<file path="src/rtl/spwm_gate_driver.sv">
// -----------------------------------------------------------------------------
// spwm_gate_driver
//   Sinusoidal-PWM gate driver for one half-bridge leg.
//
//   The triangular carrier is registered. Its direction is tracked so that
//   peaks and valleys can be flagged. A double-buffered modulator sample is
//   compared against the registered carrier to form the PWM demand. A gate FSM
//   turns that demand into complementary high/low gate drives and inserts
//   DEAD_CYCLES clocks of both-off time around every swap.
//
// Parameters
//   DEAD_CYCLES  dead-time length in clk cycles, 1..255
//   UPDATE_MODE  0: shadow modulator applied at valleys only
//                1: shadow modulator applied at peaks and valleys
//
// Ports
//   clk           in   system clock
//   rst_n         in   asynchronous active-low reset
//   enable        in   1 = leg active, 0 = both gates off
//   carrier       in   [15:0] triangular carrier sample, unsigned
//   modulator     in   [15:0] modulating sample, unsigned
//   mod_valid     in   one-cycle strobe, loads modulator into the pending slot
//   gate_hi       out  high-side gate, active high, registered
//   gate_lo       out  low-side gate, active high, registered
//   duty_active   out  [15:0] modulator value used for the comparison
//   peak_pulse    out  one-cycle pulse after a detected carrier peak
//   valley_pulse  out  one-cycle pulse after a detected carrier valley
//   dbg_state     out  [2:0] gate FSM state, for observation only
//
// Handshake: mod_valid is a plain one-cycle strobe with no ready. Every strobe
// is accepted and overwrites any value still pending.
// -----------------------------------------------------------------------------
module spwm_gate_driver #(
  parameter int DEAD_CYCLES = 8,
  parameter int UPDATE_MODE = 0
) (
  input  logic        clk,
  input  logic        rst_n,
  input  logic        enable,
  input  logic [15:0] carrier,
  input  logic [15:0] modulator,
  input  logic        mod_valid,
  output logic        gate_hi,
  output logic        gate_lo,
  output logic [15:0] duty_active,
  output logic        peak_pulse,
  output logic        valley_pulse,
  output logic [2:0]  dbg_state
);

  typedef enum logic [2:0] {
    S_OFF   = 3'd0,
    S_LO_ON = 3'd1,
    S_DT_LH = 3'd2,
    S_HI_ON = 3'd3,
    S_DT_HL = 3'd4
  } state_t;

  // The counter is loaded with DEAD_CYCLES-1. The exit edge happens when it
  // reads zero, so the leg spends exactly DEAD_CYCLES cycles with both gates off.
  localparam logic [7:0] DEAD_LOAD   = 8'(DEAD_CYCLES - 1);
  localparam logic       UPD_AT_PEAK = (UPDATE_MODE != 0);

  logic [15:0] r_carrier_q;
  logic        r_dir_down;
  logic        r_peak;
  logic        r_valley;
  logic [15:0] r_pending;
  logic        r_pending_full;
  logic [15:0] r_duty;
  state_t      r_state;
  logic [7:0]  r_cnt;
  logic        r_gate_hi;
  logic        r_gate_lo;

  logic        w_peak_evt;
  logic        w_valley_evt;
  logic        w_update_evt;
  logic        w_demand;
  state_t      w_next_state;
  logic [7:0]  w_next_cnt;

  // Extreme detection compares the incoming sample against the previous one.
  // Equal samples hold the direction.
  assign w_peak_evt   = !r_dir_down && (carrier < r_carrier_q);
  assign w_valley_evt =  r_dir_down && (carrier > r_carrier_q);
  assign w_update_evt = w_valley_evt || (UPD_AT_PEAK && w_peak_evt);

  // Strict unsigned compare. A duty of 0 never demands high, and a duty of
  // 65535 drops demand only when the carrier sits at full scale.
  assign w_demand = (r_duty > r_carrier_q);

  // Carrier input stage and extreme detection
  always_ff @(posedge clk or negedge rst_n) begin
    if (!rst_n) begin
      r_carrier_q <= '0;
      r_dir_down  <= 1'b0;
      r_peak      <= 1'b0;
      r_valley    <= 1'b0;
    end else begin
      r_carrier_q <= carrier;
      r_peak      <= w_peak_evt;
      r_valley    <= w_valley_evt;
      if (w_peak_evt) begin
        r_dir_down <= 1'b1;
      end else if (w_valley_evt) begin
        r_dir_down <= 1'b0;
      end
    end
  end

  // Modulator double buffer. On an update event the older pending value is
  // applied first. A strobe in the same cycle then refills the pending slot
  // for the next event.
  always_ff @(posedge clk or negedge rst_n) begin
    if (!rst_n) begin
      r_pending      <= '0;
      r_pending_full <= 1'b0;
      r_duty         <= '0;
    end else begin
      if (w_update_evt && r_pending_full) begin
        r_duty         <= r_pending;
        r_pending_full <= 1'b0;
      end
      if (mod_valid) begin
        r_pending      <= modulator;
        r_pending_full <= 1'b1;
      end
    end
  end

  // Gate FSM: state register, dead counter and gate registers
  always_ff @(posedge clk or negedge rst_n) begin
    if (!rst_n) begin
      r_state   <= S_OFF;
      r_cnt     <= '0;
      r_gate_hi <= 1'b0;
      r_gate_lo <= 1'b0;
    end else begin
      r_state   <= w_next_state;
      r_cnt     <= w_next_cnt;
      // Gates are decoded from the next state so that they switch on the
      // same edge as the state change, not one cycle later.
      r_gate_hi <= (w_next_state == S_HI_ON);
      r_gate_lo <= (w_next_state == S_LO_ON);
    end
  end

  // Gate FSM: next-state logic
  always_comb begin
    w_next_state = r_state;
    w_next_cnt   = r_cnt;
    if (!enable) begin
      // Disabling drops both gates at once. No dead time is needed because
      // nothing is being turned on.
      w_next_state = S_OFF;
      w_next_cnt   = '0;
    end else begin
      case (r_state)
        S_OFF: begin
          w_next_state = S_LO_ON;
        end
        S_LO_ON: begin
          if (w_demand) begin
            w_next_state = S_DT_LH;
            w_next_cnt   = DEAD_LOAD;
          end
        end
        S_HI_ON: begin
          if (!w_demand) begin
            w_next_state = S_DT_HL;
            w_next_cnt   = DEAD_LOAD;
          end
        end
        S_DT_LH, S_DT_HL: begin
          // At the end of dead time the leg follows the present demand. A
          // demand glitch shorter than the dead time therefore returns the leg
          // to the side it left, without a pulse on the other side.
          if (r_cnt == 8'd0) begin
            w_next_state = w_demand ? S_HI_ON : S_LO_ON;
          end else begin
            w_next_cnt = r_cnt - 8'd1;
          end
        end
        default: begin
          w_next_state = S_OFF;
          w_next_cnt   = '0;
        end
      endcase
    end
  end

  assign gate_hi      = r_gate_hi;
  assign gate_lo      = r_gate_lo;
  assign duty_active  = r_duty;
  assign peak_pulse   = r_peak;
  assign valley_pulse = r_valley;
  assign dbg_state    = r_state;

endmodule

</file>
<file path="config.mk">
export PLATFORM = asap7
export DESIGN_NAME = spwm_gate_driver
export DESIGN_NICKNAME = d
export VERILOG_FILES = /design/src/rtl/spwm_gate_driver.sv
export SDC_FILE = /design/constraint.sdc
export NUM_CORES = 1
export LEC_CHECK = 0
export ABC_AREA = 1
export BUFFER_PORTS_ARGS = -buffer_cell BUFx4_ASAP7_75t_R
export CAP_MARGIN = 5
export CORE_MARGIN = 0.5
export CORE_UTILIZATION = 30
export CORNER = BC
export DETAILED_ROUTE_END_ITERATION = 8
export GPL_TIMING_DRIVEN = 1
export PLACE_DENSITY_LB_ADDON = 0.12
export SLEW_MARGIN = 25
export SYNTH_ARGS = -nofsm -noshare
export SYNTH_HDL_FRONTEND = slang
export SYNTH_SLANG_ARGS = --single-unit
</file>
<file path="constraint.sdc">
# times in ps, capacitances in fF
create_clock -name clk -period 280 [get_ports clk]
set_input_delay 70 -clock clk [delete_from_list [all_inputs] [get_ports clk]]
set_output_delay 70 -clock clk [all_outputs]
set_load 5 [all_outputs]
</file>
== Yosys cells after proc, flatten, opt, wreduce, memory -nomap -nowiden ==
Cells that the tools add are included.
W data, S select, Z words.

* Add/subtract/negate cells: 1
* Magnitude comparators: 3
* Equality and inequality tests: 10
* Mux-type cells: 15
* Reduce and logical (&&, ||, !) cells: 10

{| class="wikitable"
|+ Operators with widths
! operator !! number
|-
| $gt A16 B16 Y1 || 2
|-
| $mux W8 || 4
|-
| $pmux W8 S4 || 1
|-
| $lt A16 B16 Y1 || 1
|-
| $mux W3 || 4
|-
| $pmux W3 S4 || 1
|-
| $eq A3 B2 Y1 const B || 3
|-
| $ne A3 B3 Y1 const B || 3
|-
| $logic_not A8 Y1 || 1
|-
| $sub A8 B1 Y8 const B || 1
|-
| $eq A3 B1 Y1 const B || 2
|-
| $mux W1 || 4
|-
| $reduce_and A4 Y1 || 1
|-
| $reduce_bool A2 Y1 || 2
|-
| $eq A3 B3 Y1 const B || 1
|-
| $logic_and A1 B1 Y1 || 3
|-
| $logic_not A3 Y1 || 1
|-
| $mux W2 || 1
|-
| $ne A2 B2 Y1 const B || 1
|-
| $reduce_or A2 Y1 || 1
|-
| $logic_not A1 Y1 || 1
|}

* Bits in registers: 65
* Bits of input ports: 36
* Output and inout port bits: 23
* Logic and storage cells: 50

== Logic depth before layout (Yosys ltp) ==
Gate-level depths: netlist of the first run.

* Word-level depth: 6
* Depth in mapped cells: 13
* Gate-level depth less buffers: 13

== Least setup slack after synthesis of the first run ==
Ideal clock, no wire load.

* Path kind: register -> register
* From: register r_duty[5] (netlist: duty_active[5])
* To: register r_cnt[0]
* Setup time: 15.1 ps
* Arrival time: 222.5 ps
* Data required time: 264.9 ps
* Setup slack: 42.4 ps
* Cell stages (with the launch flop): 12
* Path buffers: 0
* Clock period less this slack: 237.6 ps
* Cells stage by stage: DFFASRHQNx1 -> INVx1 -> AOI22x1 -> NAND3x1 -> NOR2x1 -> OAI21x1 -> AOI21x1 -> NAND2x2 -> INVx2 -> OAI21x1 -> NAND2x1 -> NAND2x1

* Longest elaborated chain between the ends: 3
* Elaborated cells on any way between the ends: 4
* Classes of those cells: 1 x order compare; 2 x eq/ne; 1 x reduce/logical

{| class="wikitable"
|+ RTL lines
! what !! RTL line !! text
|-
| start: declaration || 70 || <nowiki>logic [15:0] r_duty;</nowiki>
|-
| start signal: assignment || 122 || <nowiki>r_duty <= r_pending;</nowiki>
|-
| $gt A16 B16 Y1 * || 91 || <nowiki>assign w_demand = (r_duty > r_carrier_q);</nowiki>
|-
| $ne A3 B3 Y1 (no source line) || n/a ||
|-
| $reduce_and A4 Y1 (no source line) * || n/a ||
|-
| end signal: assignment || 141 || <nowiki>r_cnt <= w_next_cnt;</nowiki>
|-
| end: declaration || 72 || <nowiki>logic [7:0] r_cnt;</nowiki>
|}

Every way passes the cells marked *; elsewhere a longest branch is shown, timed or not.
A chain may end at the register's enable or synchronous reset.

== Final worst setup path of the first run ==
* From: register r_carrier_q[15]
* To: register r_gate_hi (netlist: gate_hi)

* Longest elaborated chain between the ends: 6
* Elaborated cells on any way between the ends: 8
* Classes of those cells: 1 x order compare; 1 x eq/ne; 6 x mux

{| class="wikitable"
|+ RTL lines
! what !! RTL line !! text
|-
| start: declaration || 64 || <nowiki>logic [15:0] r_carrier_q;</nowiki>
|-
| start signal: assignment || 101 || <nowiki>r_carrier_q <= carrier;</nowiki>
|-
| $gt A16 B16 Y1 * || 91 ||
|-
| $mux W2 || 180 || <nowiki>w_next_state = w_demand ? S_HI_ON : S_LO_ON;</nowiki>
|-
| $mux W3 || 179 || <nowiki>if (r_cnt == 8'd0) begin</nowiki>
|-
| $pmux W3 S4 * || 159 || <nowiki>case (r_state)</nowiki>
|-
| $mux W3 * || 153 || <nowiki>if (!enable) begin</nowiki>
|-
| $eq A3 B2 Y1 * || 144 || <nowiki>r_gate_hi <= (w_next_state == S_HI_ON);</nowiki>
|-
| end signal: assignment || 144 ||
|-
| end: declaration || 73 || <nowiki>logic r_gate_hi;</nowiki>
|}

Marks and branches as above.

==> summary.txt, run 1 <==
Synthesis
  • Area fraction of the dominant cell type after synthesis: 39.7%
  • Most frequent cell after synthesis: INVx1
  • Synth area leader: DFFASRHQNx1
  • Dominant cells by area after synthesis: DFFASRHQNx1 (40%), NAND2x1 (8.6%), AO21x1 (6.1%), NOR2x1 (5.2%), NAND3x1 (5.2%)
  • Mapped Avg Cell Area: 0.137 sq um
  • Commonest cells in the netlist: INVx1 (66), DFFASRHQNx1 (65), NAND2x1 (61)
  • Share of synthesized registers carrying an async set or reset: 100%
  • FF+latch count, synth: 65
  • Count of different cell masters after synthesis: 35
  • Top_reg_cell synth: DFFASRHQNx1
  • Mapped Area: 62.1 sq um
  • Post-synthesis cell count: 452
  • Syn. warnings: 1
  • Sequential share of the synthesized area: 39.7%

Floorplan
  • DIE HEIGHT: 15.4 microns
  • # IOs: 59
  • Die W: 15.4 microns
  • Row cnt: 53
  • Die area: 237 sq um
  • Core Area: 205 sq um
  • Initial cell density of the core: 30.3%

Cells and area
  • Final std cells w/o fill: 690
  • Area growth syn-to-layout: 20.9%
  • Fill cells: 1008
  • Fin nets: 615
  • Share of cells above drive strength 1: 25.7%
  • Antenna diode count: 0

STA
  • Setup Skew: 3.08 ps
  • RSZ-0062 raised after global routing: false
  • Final setup fails: 0
  • Slew Viols, Final: 0
  • Setup tns final: 0 ps
  • Worst slew margin: 59.2%
  • Fmax: 3850 MHz
  • Slew @ Worst Pin: 131 ps
  • Minimum clock period: 259 ps
  • Final Hold Fails: 0
  • Tcrit/Tclk final: 92.7%

Critical path
  • Critical path capture point type: flip-flop
  • Crit Path Max Fanout: 10
  • Reg-to-reg slack, setup: 21 ps
  • Critical Path Source Type: flip-flop
  • Crit path kind: flip-flop to flip-flop
  • Arrival @ worst endpoint: 292 ps
  • Critical Path RT: 312 ps

Power and ir drop
  • Leakage power: 0.0369 uW
  • Total power: 1440 uW
  • Worst vdd ir: 3470 uV
  • Pwr per Cell Area: 19200 nW/um^2

Detailed routing
  • DR iter-0 viols: 80
  • Post-route ant nets: 0
  • TritonRoute pass-1 iters: 3
  • Vias per cell: 5.74
  • Post-route DRC: 0
  • WL/cell: 1.56 microns
  • Routed WL: 1.08 mm
  • Vias: 3958

Clocking
  • Post-CTS Setup Inserts: 0
  • Post-CTS Resized: 0
  • Reg clk slew, reported paths: 18 ps
  • TritonCTS Buffers: 9
  • Post-CTS Hold Buffers: 0
  • Worst-Skew Late Latency: 47 ps
  • CTS tree: done
  • CTS Buffer Depth: 2
  • Clk sinks: 65
  • H-Tree Depth: 3
  • Clock root buffer: BUFx4

Placed design
  • GPL Wtd Cong: 0.520
  • Number of port buffers: 58
  • Placed Cells: 674
  • HPWL Detailed: 821 microns

Global routing
  • Global-route wire length before repair: 1.81 mm
  • Vias in the first global route: 3839
  • Total grt overflow: 0
  • Total GRT Usage: 6.11%
  • Largest net degree at the start of global routing: 66

Run
  • Max Cap Viol: 0

Worst hold path
  • HP Class: primary input to flip-flop

Outcome
  • Status: finished, final reports clean
==> worst max-delay path, cell delays in order, from the launching register on <==
cell	delay (ps)
DFFASRHQNx1	62
XNOR2x1	30
NAND2x2	17
NOR3x2	13
NAND2x2	14
NOR2x2	11
AOI21x1	19
NAND2x2	11
AOI21x1	38
AND2x2	25
==> cell families after synthesis <==
group | after synthesis | share of synthesized area, %
adders and majority gates | 3 | 0.634
buffers and inverters | 93 | 8.10
DFF | 65 | 39.7
xor gates and xnor gates | 22 | 5.85
other | 1 | 0.0704
AOI/OAI and AO/OA | 104 | 18.2
and+or+nand+nor | 164 | 27.5
==> layer usage <==
| metal | wire length [microns] | global-route usage, % |
|---|---|---|
| M5 | 35 | 2.22 |
| M3 | 520 | 11.5 |
| M4 | 43 | 1.55 |
| M2 | 477 | 14.7 |
| M6 | 0 | 0 |
| M7 | 0 | 0 |
==> where the power goes <==
part | leakage (uW) | internal [uW] | total, uW | switching, uW
Combinational | 0.0282 | 306 | 731 | 426
Clock | 0.00132 | 129 | 263 | 134
Sequential | 0.00739 | 361 | 446 | 85.0
==> sequential cells by signal, indices dropped and copies added (netlist names) <==
register,cells
dbg_state,3
duty_active,16
gate_hi,1
gate_lo,1
peak_pulse,1
r_carrier_q,16
r_cnt,8
r_dir_down,1
r_pending,16
r_pending_full,1
valley_pulse,1
==> final timing paths <==
kind / start / endpoint / cells past startpoint
worst min-delay path: carrier[8] / r_carrier_q[8] / 1
worst max register to register: r_carrier_q[15] / gate_hi / 9
worst min register to register: r_dir_down / peak_pulse / 2
max in group asynchronous: rst_n / r_pending[14] / 1
min in group asynchronous: rst_n / r_cnt[6] / 1
worst max-delay path: r_carrier_q[15] / gate_hi / 9
==> stage by stage <==
stage | util [%] | worst slack, ps | cell area [sq um] | hold WS (ps)
floorplan | - | 42.4 | 64.9 | 44.4
CTS | 36.7 | 18.6 | 75.1 | 25.0
global placement | 35.8 | 19.8 | 73.4 | 47.2
global route | 36.7 | 7.25 | 75.1 | 22.9
detailed placement | 35.8 | 18.3 | 73.4 | 46.4
finish | 36.7 | 20.6 | 75.1 | 27.4
==> cells in the final DEF (no fill, tap or decap), types with 2 or more instances in the layout <==
cell,instances
AO22x1,3
NOR2x1,37
XOR2x1,3
AND2x2,18
OAI22x1,4
XOR2x2,10
NAND2x2,7
BUFx3,6
AOI21x1,19
INVx1,66
NOR3x1,2
INVx2,12
NAND3x1,20
NOR2x2,5
TIEHIx1,65
AO21x1,43
OA21x2,2
BUFx6f,2
AOI22x1,8
NAND2x1,61
XNOR2x2,5
DFFASRHQNx1,65
XNOR2x1,4
INVx3,4
AND3x1,10
OAI21x1,22
MAJx2,3
OA22x2,2
BUFx4,67
==> final cells by class <==
type | count | area (sq um) | share of cell area [%]
Clock buffer | 12 | 1.40 | 1.86
Clock inverter | 4 | 0.306 | 0.408
Inverter | 79 | 3.66 | 4.87
Multi-Input combinational cell | 293 | 32.4 | 43.2
Sequential cell | 65 | 24.6 | 32.8
Tap cell | 106 | 3.09 | 4.12
Tie cell | 65 | 2.84 | 3.79
Timing Repair Buffer | 66 | 6.74 | 8.97
Note: power is estimated with default switching activity, not from simulation.
==> run 2, diff against run 1 <==
--- a/config.mk
+++ b/config.mk
@@ -5,7 +5,7 @@
 export SDC_FILE = /design/constraint.sdc
 export NUM_CORES = 1
 export LEC_CHECK = 0
-export ABC_AREA = 1
+export ABC_AREA = 0
 export BUFFER_PORTS_ARGS = -buffer_cell BUFx4_ASAP7_75t_R
 export CAP_MARGIN = 5
 export CORE_MARGIN = 0.5
==> run 2 against run 1 <==
Maximum frequency shrank 4.4%; utilization grew 1.9 points; critical endpoint is now r_cnt[3]; largest power group unchanged; critical path type unchanged; highest routed layer unchanged; power shrank 8.2%; register-to-register slack lost 12 ps; critical path depth shrank 1; sequential power grew 1%; largest cell class is now registers; final area shrank 13%; first-iteration DRC count grew 15%; die area shrank 15%.
==> summary.txt, run 2 <==
Outcome
  • Status: finished, final reports clean

Clocking
  • CTS tree: done
  • CTS Buffer Depth: 2
  • Worst-Skew Late Latency: 46 ps
  • TritonCTS Buffers: 9
  • H-Tree Depth: 3
  • Reg clk slew, reported paths: 15 ps
  • Clk sinks: 65
  • Clock root buffer: BUFx4
  • Post-CTS Hold Buffers: 0

Synthesis
  • Area fraction of the dominant cell type after synthesis: 47.5%
  • Syn. warnings: 1
  • Dominant cells by area after synthesis: DFFASRHQNx1 (48%), XOR2x2 (4.9%), OA21x2 (4.3%), NAND2x1 (4.2%), AO21x1 (4.0%)
  • Commonest cells in the netlist: DFFASRHQNx1 (65), INVx1 (37), NAND2x1 (25)
  • Most frequent cell after synthesis: DFFASRHQNx1
  • Sequential share of the synthesized area: 47.5%
  • Mapped Avg Cell Area: 0.157 sq um
  • Top_reg_cell synth: DFFASRHQNx1
  • Count of different cell masters after synthesis: 37
  • FF+latch count, synth: 65
  • Post-synthesis cell count: 331
  • Mapped Area: 51.8 sq um
  • Synth area leader: DFFASRHQNx1
  • Share of synthesized registers carrying an async set or reset: 100%

STA
  • Fmax: 3690 MHz
  • Setup tns final: 0 ps
  • Worst setup margin: 8.73 ps
  • Final Hold Fails: 0
  • Minimum clock period: 271 ps
  • Slew @ Worst Pin: 145 ps
  • Slew Viols, Final: 0
  • Tcrit/Tclk final: 96.9%
  • RSZ-0062 raised after global routing: false
  • Final setup fails: 0
  • Worst slew margin: 54.8%
  • Setup Skew: 2.63 ps

Run
  • Max Cap Viol: 0

Global routing
  • Total GRT Usage: 6.19%
  • Global-route wire length before repair: 1.53 mm
  • Total grt overflow: 0
  • Vias in the first global route: 3241
  • Largest net degree at the start of global routing: 66

Cells and area
  • Fin nets: 506
  • Register Area: 24.6 sq um
  • Area growth syn-to-layout: 25.9%
  • Final std cells w/o fill: 569
  • Commonest non-fill, non-tap cell in the layout: BUFx4
  • Multi-input logic area: 24.3 sq um
  • Share of cells above drive strength 1: 37.2%
  • Antenna diode count: 0
  • Fill cells: 884
  • Commonest cells after routing, fill and taps aside: BUFx4 (67), DFFASRHQNx1 (65), TIEHIx1 (65)
  • Core Util, Final: 38.5%

Detailed routing
  • Routed WL: 940 microns
  • Vias per cell: 6.08
  • WL/cell: 1.65 microns
  • Post-route ant nets: 0
  • TritonRoute pass-1 iters: 4
  • DR iter-0 viols: 92
  • Vias: 3461
  • Post-route DRC: 0

Floorplan
  • # IOs: 59
  • Die area: 200 sq um
  • Die W: 14.1 microns
  • Core Area: 169 sq um
  • Initial cell density of the core: 30.6%
  • DIE HEIGHT: 14.1 microns
  • Row cnt: 48

Placed design
  • Number of port buffers: 58
  • Pre-CTS WS: -3.68 ps
  • HPWL Detailed: 705 microns
  • GPL Wtd Cong: 0.544
  • Placed Cells: 552

Power and ir drop
  • Leakage power: 0.0322 uW
  • Worst vdd ir: 3870 uV
  • Pwr per Cell Area: 20300 nW/um^2
  • Total power: 1320 uW

Critical path
  • Critical Path RT: 320 ps
  • Arrival @ worst endpoint: 312 ps
  • Critical Path Source Type: flip-flop
  • Crit path kind: flip-flop to flip-flop
  • Critical path capture point type: flip-flop
  • Reg-to-reg slack, setup: 9 ps
  • Crit Path Max Fanout: 10

Worst hold path
  • HP Class: primary input to flip-flop
run 2: cell types whose count changed after synthesis, sizes merged, moves of 11 or more:
cell	before	now
NAND3	21	3
INV	79	38
NOR2	42	21
AND4	0	11
AO21	43	24
AOI21	19	8
OA21	2	22
OAI21	22	8
NAND2	68	25
run 2: worst paths after layout:
check / startpoint / endpoint / cells past startpoint
hold / removal: carrier[1] / r_carrier_q[1] / 1
setup reg to reg: r_carrier_q[3] / r_cnt[3] / 8
hold reg to reg: r_cnt[7] / r_cnt[7] / 1
max in group asynchronous: rst_n / r_pending[8] / 1
setup / recovery: r_carrier_q[3] / r_cnt[3] / 8
min in group asynchronous: rst_n / gate_lo / 1
run 2: layer usage:
metal / vias to the layer above / global-route usage [%] / routed length, microns
M7: - / 0 / 0
M6: 0 / 0 / 0
M5: 0 / 2.43 / 31
M4: 41 / 1.86 / 53
M3: 140 / 11.8 / 450
M2: 1936 / 14.4 / 405
M1: 1344 / - / -
run 2: layout make-up:
| type | instances | area share (%) |
|---|---|---|
| Timing Repair Buffer | 75 | 11.5 |
| Inverter | 38 | 2.57 |
| Multi-Input combinational cell | 216 | 37.3 |
| Tie cell | 65 | 4.36 |
| Clock buffer | 14 | 2.21 |
| Sequential cell | 65 | 37.8 |
| Tap cell | 96 | 4.29 |
run 2: metrics by stage:
step | hold WS (ps) | area, sq um
global placement | 40.2 | 63.6
global route | 25.3 | 65.3
CTS | 26.7 | 65.0
finish | 28.6 | 65.3
detailed placement | 41.3 | 63.6
floorplan | 38.7 | 54.6
run 2: critical path, cell delays in order, from the launching register on:
cell and delay, ps:
DFFASRHQNx1 52, XNOR2x2 28, OA211x2 25, OA211x2 27, AOI21x1 15, AO21x1 25, AND4x2 34, NOR3x2 24
AO32x1 32
run 2: power by group:
| part | total, uW | internal [uW] | switching (uW) |
|---|---|---|---|
| Clock | 234 | 119 | 116 |
| Combinational | 637 | 315 | 322 |
| Sequential | 451 | 383 | 67.8 |
| Total | 1320 | 817 | 505 |
run 2: logic make-up (layout without fill, tap and decap cells):
| family | after synthesis | after routing | share of synthesized area, % |
|---|---|---|---|
| compound gates | 97 | 97 | 21.6 |
| other cells | 1 | 65 | 0.0844 |
| xor+xnor | 25 | 25 | 7.79 |
| flops | 65 | 65 | 47.5 |
| buf+inv | 49 | 127 | 5.46 |
| simple gates | 90 | 90 | 16.5 |
| fa+ha+maj | 4 | 4 | 1.01 |
run 2: what timing repair did:
item                                    CTS  global route
endpoints found under the setup margin    0             2
resized for setup                         0             0
setup buffers                             0             3
==> run 3, diff against run 2 <==
==> constraint.sdc (replaced) <==
# times in ps, capacitances in fF
create_clock -name clk -period 240 [get_ports clk]
set_input_delay 60 -clock clk [delete_from_list [all_inputs] [get_ports clk]]
set_output_delay 60 -clock clk [all_outputs]
set_load 5 [all_outputs]
==> run 3 against run 2 <==
The run now ends with negative setup slack unresolved; power is 33% higher; final area is 9.2% higher; clock power is 47% higher; sequential power is 15% higher; utilization is 3.5 points higher; critical path type unchanged; largest power group unchanged.
==> summary.txt, run 3 (synthesis results as in run 2) <==
Cells and area
  • Area growth syn-to-layout: 37.4%
  • Fill cells: 872
  • Commonest non-fill, non-tap cell in the layout: BUFx4
  • Share of cells above drive strength 1: 46.4%
  • Antenna diode count: 0
  • Final std cells w/o fill: 617
  • Fin nets: 552
  • Commonest cells after routing, fill and taps aside: BUFx4 (67), DFFASRHQNx1 (65), TIEHIx1 (65)
  • Core Util, Final: 42.1%

STA
  • Setup Skew: 3.36 ps
  • Slew @ Worst Pin: 159 ps
  • Hold_ws: 17.0 ps
  • Slew Viols, Final: 0
  • Minimum clock period: 262 ps
  • Worst setup margin: -22.3 ps
  • Final setup fails: 26
  • RSZ-0062 raised after global routing: true
  • Worst slew margin: 50.4%
  • Final Hold Fails: 0
  • Tcrit/Tclk final: 109%
  • Fmax: 3810 MHz

Power and ir drop
  • Sequential Power Share: 29.6%
  • Sw frac: 36.7%
  • NetSw: 644 uW
  • Total power: 1760 uW
  • Clk pwr share: 19.6%
  • Leakage power: 0.0377 uW
  • Comb pwr share: 50.8%
  • Pint: 1110 uW
  • Worst vdd ir: 3940 uV
  • Pwr per Cell Area: 24600 nW/um^2

Critical path
  • Critical Path RT: 274 ps
  • Worst r2r src: r_carrier_q[14]
  • CP Cell Sequence: XNOR2x1, OA211x2, OA211x2, AO221x2, AOI21x1, AND4x2, NOR3x2, BUFx6f, AOI21x1
  • Crit Path Max Fanout: 7
  • Worst reg2reg path depth: 9
  • Critical path's largest stage delay: 55 ps
  • Reg-to-reg slack, setup: -22 ps
  • Critical Path Source Type: flip-flop
  • Crit path kind: flip-flop to flip-flop
  • Reg-to-reg critical path endpoint: r_cnt[7]
  • Critical path capture point type: flip-flop
  • Slowest cell on the critical path: DFFASRHQNx1
  • Arrival @ worst endpoint: 296 ps

Placed design
  • Number of port buffers: 58
  • Pre-CTS WS: -26.6 ps
  • GPL Wtd Cong: 0.551
  • HPWL Detailed: 739 microns
  • Placed Cells: 594

Floorplan
  • Die area: 200 sq um
  • Die W: 14.1 microns
  • # IOs: 59
  • Core Area: 169 sq um
  • Initial cell density of the core: 30.6%
  • DIE HEIGHT: 14.1 microns
  • Row cnt: 48

Detailed routing
  • Routed WL: 988 microns
  • DR iter-0 viols: 82
  • WL/cell: 1.60 microns
  • Post-route ant nets: 0
  • Vias per cell: 5.84
  • Post-route DRC: 0
  • TritonRoute pass-1 iters: 2
  • Vias: 3606

Clocking
  • CTS Buffer Depth: 2
  • Clock root buffer: BUFx4
  • H-Tree Depth: 3
  • Worst-Skew Late Latency: 47 ps
  • Clk sinks: 65
  • CTS tree: done
  • TritonCTS Buffers: 9
  • Reg clk slew, reported paths: 17 ps

Global routing
  • Vias in the first global route: 3491
  • Global-route wire length before repair: 1.60 mm
  • Largest net degree at the start of global routing: 66
  • Total GRT Usage: 6.49%
  • Total grt overflow: 0

Worst hold path
  • Hold path cells: 1
  • Hold endpoint: r_carrier_q[6]
  • HP Class: primary input to flip-flop
  • Startpoint of the worst hold path: carrier[6]

Outcome
  • Violated checks: negative setup slack
  • Status: finished, violations left

Run
  • Max Cap Viol: 0
==> run 3: cell types whose count changed in the layout (fill, tap and decap cells not counted), moves of 3 or more <==
| cell | change |
|---|---|
| NAND2x1 | -11 |
| AND5x1 | -3 |
| BUFx6f | +3 |
| BUFx3 | +43 |
| BUFx2 | -4 |
| NAND2x2 | +11 |
| AND5x2 | +3 |
==> run 3: worst max-delay path by stage <==
stage	from	to	cells past startpoint	slack (ps)
3_3_place_gp	carrier[7]	duty_active[8]	10	-25
6_report	r_carrier_q[14]	r_cnt[7]	9	-22
4_1_cts	r_carrier_q[14]	r_cnt[0]	9	-25
3_5_place_dp	carrier[7]	duty_active[7]	10	-27
2_1_floorplan	r_carrier_q[15]	r_cnt[1]	8	-15
5_1_grt	r_carrier_q[14]	r_cnt[4]	9	-31
==> run 3: critical path: cells and delay by family (launching register included) <==
family                    cells  cell delay [ps]
buffers and inverters         1               19
xor gates and xnor gates      1               20
and+or+nand+nor               2               50
DFF                           1               55
AOI/OAI and AO/OA             5              102
==> run 3: power groups by stage <==
stage               combinational (uW)  clock [uW]  sequential, uW
floorplan                          602           0             515
global placement                   874           0             529
detailed placement                 876           0             529
CTS                                888         351             520
global route                       930         364             526
finish                             891         344             520
==> run 3: metrics by stage <==
stage / cell area, sq um / TNS, ps
after floorplan: 55.2 / -95.5
after global placement: 67.7 / -565
after CTS: 70.5 / -355
after global routing: 71.3 / -572
after detailed placement: 67.7 / -602
final: 71.3 / -371
==> run 3: repair_timing <==
item	in CTS	in global routing
setup endpoints to repair	27	27
resized for setup	11	8
setup buffers	2	3
hold buffers	0	0
cloned	2	0
pin swaps	9	2
==> run 3: area by class of cell <==
class / instances / area (sq um) / share of cell area (%)
Inverter: 38 / 1.69 / 2.37
Multi-Input combinational cell: 216 / 25.6 / 35.9
Timing Repair Buffer: 121 / 11.7 / 16.5
Clock inverter: 3 / 0.233 / 0.327
Sequential cell: 65 / 24.6 / 34.6
Tap cell: 96 / 2.80 / 3.93
Tie cell: 65 / 2.84 / 3.99
Clock buffer: 13 / 1.74 / 2.44
==> run 3: metal layers <==
metal | vias to the layer above | wire [microns] | GRT usage, %
M1 | 1439 | - | -
M5 | 0 | 38 | 2.75
M7 | - | 0 | 0
M4 | 48 | 40 | 1.92
M2 | 2016 | 420 | 14.4
M3 | 103 | 489 | 12.8
M6 | 0 | 0 | 0
